**src/rtl/branch_predictor_bht.sv**
```systemverilog
// Branch history/target table: combinational next-PC lookup on the fetch side,
// 2-bit saturating counter and target update plus mispredict redirect on the
// resolve side, and saturating branch/mispredict counters for performance debug.
module branch_predictor_bht #(
  parameter int PC_W    = 16,
  parameter int ENTRIES = 16,
  parameter int CTR_W   = 2,
  parameter int STAT_W  = 16
) (
  input  logic              clk,
  input  logic              reset,
  input  logic [PC_W-1:0]   pc_current,
  output logic              pred_hit,
  output logic              pred_taken,
  output logic [PC_W-1:0]   pred_next_pc,
  input  logic              res_valid,
  input  logic              res_is_branch,
  input  logic [PC_W-1:0]   res_pc,
  input  logic [PC_W-1:0]   res_pc_plus,
  input  logic [PC_W-1:0]   res_target,
  input  logic              res_taken,
  input  logic              res_pred_taken,
  input  logic              tbl_clear,
  output logic              change_pc,
  output logic [PC_W-1:0]   next_pc,
  output logic [STAT_W-1:0] branch_cnt,
  output logic [STAT_W-1:0] mispred_cnt
);

  localparam int IDX_W = $clog2(ENTRIES);
  localparam int TAG_W = PC_W - IDX_W;

  localparam logic [CTR_W-1:0]  CTR_MAX = {CTR_W{1'b1}};
  localparam logic [CTR_W-1:0]  CTR_MIN = {CTR_W{1'b0}};
  localparam logic [CTR_W-1:0]  CTR_ONE = {{(CTR_W-1){1'b0}}, 1'b1};
  localparam logic [CTR_W-1:0]  CTR_WT  = {1'b1, {(CTR_W-1){1'b0}}};
  localparam logic [CTR_W-1:0]  CTR_WNT = {1'b0, {(CTR_W-1){1'b1}}};
  localparam logic [PC_W-1:0]   PC_ONE  = {{(PC_W-1){1'b0}}, 1'b1};
  localparam logic [STAT_W-1:0] STAT_MAX = {STAT_W{1'b1}};
  localparam logic [STAT_W-1:0] STAT_ONE = {{(STAT_W-1){1'b0}}, 1'b1};

  // Table storage, one element per entry.
  logic             valid_q  [ENTRIES];
  logic             valid_d  [ENTRIES];
  logic [TAG_W-1:0] tag_q    [ENTRIES];
  logic [TAG_W-1:0] tag_d    [ENTRIES];
  logic [PC_W-1:0]  target_q [ENTRIES];
  logic [PC_W-1:0]  target_d [ENTRIES];
  logic [CTR_W-1:0] ctr_q    [ENTRIES];
  logic [CTR_W-1:0] ctr_d    [ENTRIES];

  logic [STAT_W-1:0] branch_cnt_q, branch_cnt_d;
  logic [STAT_W-1:0] mispred_cnt_q, mispred_cnt_d;

  logic [IDX_W-1:0] lk_idx;
  logic [TAG_W-1:0] lk_tag;
  logic [IDX_W-1:0] rs_idx;
  logic [TAG_W-1:0] rs_tag;
  logic             rs_hit;
  logic             res_evt;

  assign lk_idx  = pc_current[IDX_W-1:0];
  assign lk_tag  = pc_current[PC_W-1:IDX_W];
  assign rs_idx  = res_pc[IDX_W-1:0];
  assign rs_tag  = res_pc[PC_W-1:IDX_W];
  assign res_evt = reset & res_valid & res_is_branch;
  assign rs_hit  = valid_q[rs_idx] & (tag_q[rs_idx] == rs_tag);

  assign branch_cnt  = branch_cnt_q;
  assign mispred_cnt = mispred_cnt_q;

  // Fetch-side lookup on pre-edge table contents; forced to a miss in reset.
  always_comb begin
    pred_hit     = 1'b0;
    pred_taken   = 1'b0;
    pred_next_pc = pc_current + PC_ONE;
    if (reset && valid_q[lk_idx] && (tag_q[lk_idx] == lk_tag)) begin
      pred_hit   = 1'b1;
      pred_taken = ctr_q[lk_idx][CTR_W-1];
      if (ctr_q[lk_idx][CTR_W-1]) begin
        pred_next_pc = target_q[lk_idx];
      end else begin
        pred_next_pc = pc_current + PC_ONE;
      end
    end else begin
      pred_hit   = 1'b0;
      pred_taken = 1'b0;
    end
  end

  // Same-cycle mispredict redirect from the resolving branch.
  always_comb begin
    change_pc = res_evt & (res_taken != res_pred_taken);
    if (res_taken) begin
      next_pc = res_target;
    end else begin
      next_pc = res_pc_plus;
    end
  end

  // Next-state for the table: clear beats resolve; a not-taken miss leaves it alone.
  always_comb begin
    valid_d  = valid_q;
    tag_d    = tag_q;
    target_d = target_q;
    ctr_d    = ctr_q;
    if (tbl_clear) begin
      for (int i = 0; i < ENTRIES; i++) begin
        valid_d[i] = 1'b0;
      end
    end else if (res_evt) begin
      if (rs_hit) begin
        if (res_taken) begin
          target_d[rs_idx] = res_target;
          if (ctr_q[rs_idx] != CTR_MAX) begin
            ctr_d[rs_idx] = ctr_q[rs_idx] + CTR_ONE;
          end else begin
            ctr_d[rs_idx] = ctr_q[rs_idx];
          end
        end else begin
          if (ctr_q[rs_idx] != CTR_MIN) begin
            ctr_d[rs_idx] = ctr_q[rs_idx] - CTR_ONE;
          end else begin
            ctr_d[rs_idx] = ctr_q[rs_idx];
          end
        end
      end else if (res_taken) begin
        valid_d[rs_idx]  = 1'b1;
        tag_d[rs_idx]    = rs_tag;
        target_d[rs_idx] = res_target;
        ctr_d[rs_idx]    = CTR_WT;
      end else begin
        valid_d[rs_idx] = valid_q[rs_idx];
      end
    end else begin
      valid_d = valid_q;
    end
  end

  // Next-state for the saturating statistics counters.
  always_comb begin
    branch_cnt_d  = branch_cnt_q;
    mispred_cnt_d = mispred_cnt_q;
    if (res_evt && (branch_cnt_q != STAT_MAX)) begin
      branch_cnt_d = branch_cnt_q + STAT_ONE;
    end else begin
      branch_cnt_d = branch_cnt_q;
    end
    if (change_pc && (mispred_cnt_q != STAT_MAX)) begin
      mispred_cnt_d = mispred_cnt_q + STAT_ONE;
    end else begin
      mispred_cnt_d = mispred_cnt_q;
    end
  end

  // State registers; reset discards any update presented on the same edge.
  always_ff @(posedge clk) begin
    if (!reset) begin
      for (int i = 0; i < ENTRIES; i++) begin
        valid_q[i]  <= 1'b0;
        tag_q[i]    <= {TAG_W{1'b0}};
        target_q[i] <= {PC_W{1'b0}};
        ctr_q[i]    <= CTR_WNT;
      end
      branch_cnt_q  <= {STAT_W{1'b0}};
      mispred_cnt_q <= {STAT_W{1'b0}};
    end else begin
      valid_q       <= valid_d;
      tag_q         <= tag_d;
      target_q      <= target_d;
      ctr_q         <= ctr_d;
      branch_cnt_q  <= branch_cnt_d;
      mispred_cnt_q <= mispred_cnt_d;
    end
  end

endmodule

```
**config.mk**
```make
export PLATFORM = asap7
export DESIGN_NAME = branch_predictor_bht
export DESIGN_NICKNAME = d
export VERILOG_FILES = /design/src/rtl/branch_predictor_bht.sv
export SDC_FILE = /design/constraint.sdc
export NUM_CORES = 2
export LEC_CHECK = 0
export BUFFER_PORTS_ARGS = -buffer_cell BUFx2_ASAP7_75t_R
export CORE_ASPECT_RATIO = 2
export CORE_UTILIZATION = 57
export CORNER = TC
export DETAILED_ROUTE_END_ITERATION = 12
export GPL_TIMING_DRIVEN = 1
export PLACE_DENSITY_LB_ADDON = 0.25
export RECOVER_POWER = 100
export SYNTH_ARGS = -nofsm -noshare
export SYNTH_HDL_FRONTEND = slang
export SYNTH_SLANG_ARGS = --single-unit
export TNS_END_PERCENT = 10
```
**constraint.sdc**
```tcl
# times in ps, capacitances in fF
create_clock -name clk -period 430 [get_ports clk]
set_input_delay 43 -clock clk [delete_from_list [all_inputs] [get_ports clk]]
set_output_delay 43 -clock clk [all_outputs]
set_load 0.5 [all_outputs]
```
==> impl_metrics.ini <==
[status]
outcome = finished, violations left
violations = max-slew violations, negative setup slack

[synth]
synth.distinct_cells = 43
postSynthAreaPerCell_um2 = 0.1211
synth_area_um2 = 456.4
syn_inst = 3767
ys_warn_count = 1
synth-simple-area-share_pct = 24.03
synthAdderAreaFrac_pct = 0.02875
synth_compound_area_share_pct = 30.60
synth-xor-area-share_pct = 1.300
mappedNetlistNets = 3838
synth_comb_area_leader = compound AO/OA/AOI/OAI gates
synth_flop_cell = DFFHQNx1
yosysSeqAreaShare_pct = 33.74
async_flop_share_pct = 0
ys_seq_elements = 528

[place]
finalWeightedCongestion = 0.6736
placedCellCount = 4273
dp_hpwl_mm = 9.061
numPortBuffers = 137

[power_and_ir_drop]
vdd_ir_drop_max_uv = 3677
p_seq_share_pct = 49.2
p_comb_share_pct = 15.3
power_leakage_nw = 523.4
power.share.switching_pct = 26.59
p_int_mw = 2.172
clkPwrFrac_pct = 35.5
power_density_nw_per_um2 = 5839
p_sw_mw = 0.7871

[cells_and_area]
final_common_cell = OA211x2
n_antenna_cell = 0
stdcell_count = 4365
drive_gt1_share_pct = 42.96
mostFrequentLayoutCells = 802 x OA211x2, 738 x NAND2x1, 528 x DFFHQNx1
finalCoreUtilization_pct = 63.91
finalNetCount = 4122
syn2layout_area_growth_pct = 11.06

[clock_tree]
cts_tree = built
clk_pin_slew_ps = 22
clock-root-buffer = BUFx8
h-tree-depth = 1
clock_latency_ps = 105
clock_sinks = 528
cts_made_buffers = 26
clockBufferDepth = 3

[drt]
viasPerCell = 8.685
dr.pass1.iters = 5
drt_wl_total_mm = 13.03
wl_per_cell_um = 2.984
drt_iter0_markers = 1008
drtAntennaViolNets = 0
drc = 0
vias = 37910

[timing]
min_period_over_period_pct = 132.6
rsz0062_at_grt = true
report.final.slew_viol_count = 221
finalClockSkew_ps = 13.74
finalHoldViolCount = 0
worst_slew_pin_slew_ps = 404.2
fin_ws_ps = -140.1
relSlewSlack_pct = -26.30
min_period_ps = 570.1
max_freq_mhz = 1754
setup_violations = 442

[setup_path]
crit_type = reg2out
endpoint_kind = primary output
worstPathCellList = NAND2x1 -> OA211x2 -> OR3x1 -> OA211x2 -> OA21x2 -> OR4x1 -> OR5x1 -> OR3x1 -> BUFx6f -> OR3x1 -> OA21x2 -> BUFx3
worst_path_max_delay_cell = DFFHQNx1
cp.arrival_ps = 527
reg2reg_from = tag_q[152]
startpoint = tag_q[71]
critical_path_peak_fanout = 19
max_stage_delay_ps = 61
crit_required_ps = 387
cpMostUsedCell = OR3x1
startpoint_type = flip-flop
critPathBufInv = 2
critPathTopFamily = simple AND/OR/NAND/NOR gates

[job]
drv_cap = 0

[floorplanning]
dieArea_um2 = 924.7
rows = 147
coreArea_um2 = 793.0
start_util_pct = 57.55
chipHeight_um = 42.02
floorplan.die.width_um = 22.01
io-pin-count = 138

[min_path]
hold_class = in2reg
min_from = res_pc[5]

[global_route]
grt_usage_pct = 16.24
grt_overflow = 0
grt_pass1_vias = 32850
grt_pass1_wl_mm = 18.72
grt_start_max_net_pins = 140
==> path summary, 6_finish.rpt <==
kind	slack [ps]	depth (start not counted)	end
max	-140	12	pred_next_pc[1]
min	6	3	tag_q[1]
max reg2reg	-31	12	ctr_q[25]
min reg2reg	57	1	branch_cnt[15]
==> through the flow <==
stage               hold WS, ps  setup slack [ps]  setup TNS [ps]  power [mW]  cell area (µm²)
floorplan                 54.61            -16.59           -1671       1.844            459.4
global placement          56.77            -85.10          -16628       1.947            491.6
detailed placement        57.37            -88.61          -16671       1.949            491.6
CTS                       1.840            -138.2           -5728       2.953            507.4
global route              2.564            -153.7          -29298       3.002            506.8
finish                    6.466            -140.1          -29567       2.960            506.8
==> area by class of cell <==
| cell class | instances | area (µm²) |
|---|---|---|
| well taps | 294 | 8.573 |
| multi-input cells | 2501 | 256.6 |
| fillers | 4426 | 286.2 |
| inverters | 336 | 14.89 |
| clock inverters | 12 | 1.502 |
| flip-flops and latches | 528 | 154.0 |
| repair buffers | 657 | 60.99 |
| repair inverters | 1 | 0.08748 |
| clock buffers | 36 | 10.24 |
==> cells in the mapped netlist, types with 2 or more instances <==
library cell | number | area share (%)
BUFx12f | 5 | 0.29
AND2x2 | 63 | 1.2
BUFx6f | 15 | 0.48
AND3x1 | 92 | 1.8
NAND2x1 | 740 | 14
NOR2x1 | 49 | 0.94
AO211x2 | 4 | 0.20
AND4x1 | 27 | 0.60
AO221x1 | 17 | 0.54
INVx2 | 3 | 0.038
OR4x1 | 23 | 0.51
INVx1 | 333 | 3.2
XNOR2x2 | 30 | 1.1
OAI21x1 | 23 | 0.59
OR5x1 | 6 | 0.15
OA211x2 | 802 | 20
OA221x2 | 16 | 0.82
DFFHQNx1 | 528 | 34
AO21x1 | 218 | 4.2
AND5x1 | 3 | 0.077
BUFx3 | 43 | 0.82
AOI21x1 | 10 | 0.26
AO33x2 | 4 | 0.13
BUFx4f | 2 | 0.051
AO22x1 | 11 | 0.32
OA21x2 | 62 | 1.4
NAND3x1 | 8 | 0.28
AO21x2 | 2 | 0.045
XOR2x2 | 7 | 0.25
OA31x2 | 2 | 0.096
OR2x2 | 11 | 0.21
AO32x1 | 48 | 1.2
AOI211x1 | 5 | 0.19
OR3x1 | 207 | 4.0
BUFx2 | 340 | 5.4
==> power groups by stage <==
stage | Clock, mW | Sequential, mW | Combinational (mW)
after detailed placement | 0 | 1.51 | 0.435
after floorplan | 0 | 1.51 | 0.330
final | 1.05 | 1.46 | 0.454
after global routing | 1.08 | 1.45 | 0.465
after CTS | 1.05 | 1.46 | 0.446
after global placement | 0 | 1.51 | 0.433
==> metal layers <==
metal,GRT usage (%),vias to the layer above,wire length (µm)
M7,0.07184,-,15
M4,2.642,367,1511
M3,38.43,2953,7196
M5,4.389,10,567
M2,32.36,20760,3729
M1,-,13820,-
M6,0.02034,4,5
==> repair_timing <==
item,in CTS,in global routing
cloned,4,4
setup buffers,6,2
setup endpoints to repair,258,258
pin swaps,148,81
gates resized for setup,45,13
hold buffers,29,0
endpoints found under the hold margin,298,0
==> state kept, by name, summed over array words and instances (netlist names) <==
signal / count
branch_cnt: 16
ctr_q: 32
mispred_cnt: 16
tag_q: 192
target_q: 256
valid_q: 16
==> worst min-delay path: stages <==
cell and delay, ps:
BUFx2 17, BUFx3 27, OA211x2 34
==> kinds of logic after synthesis <==
family | after synthesis
buffers and inverters | 741
DFF | 528
AOI/OAI and AO/OA | 1227
adders and majority gates | 1
xor gates and xnor gates | 37
and+or+nand+nor | 1233
(Power assumes the default switching activity.)
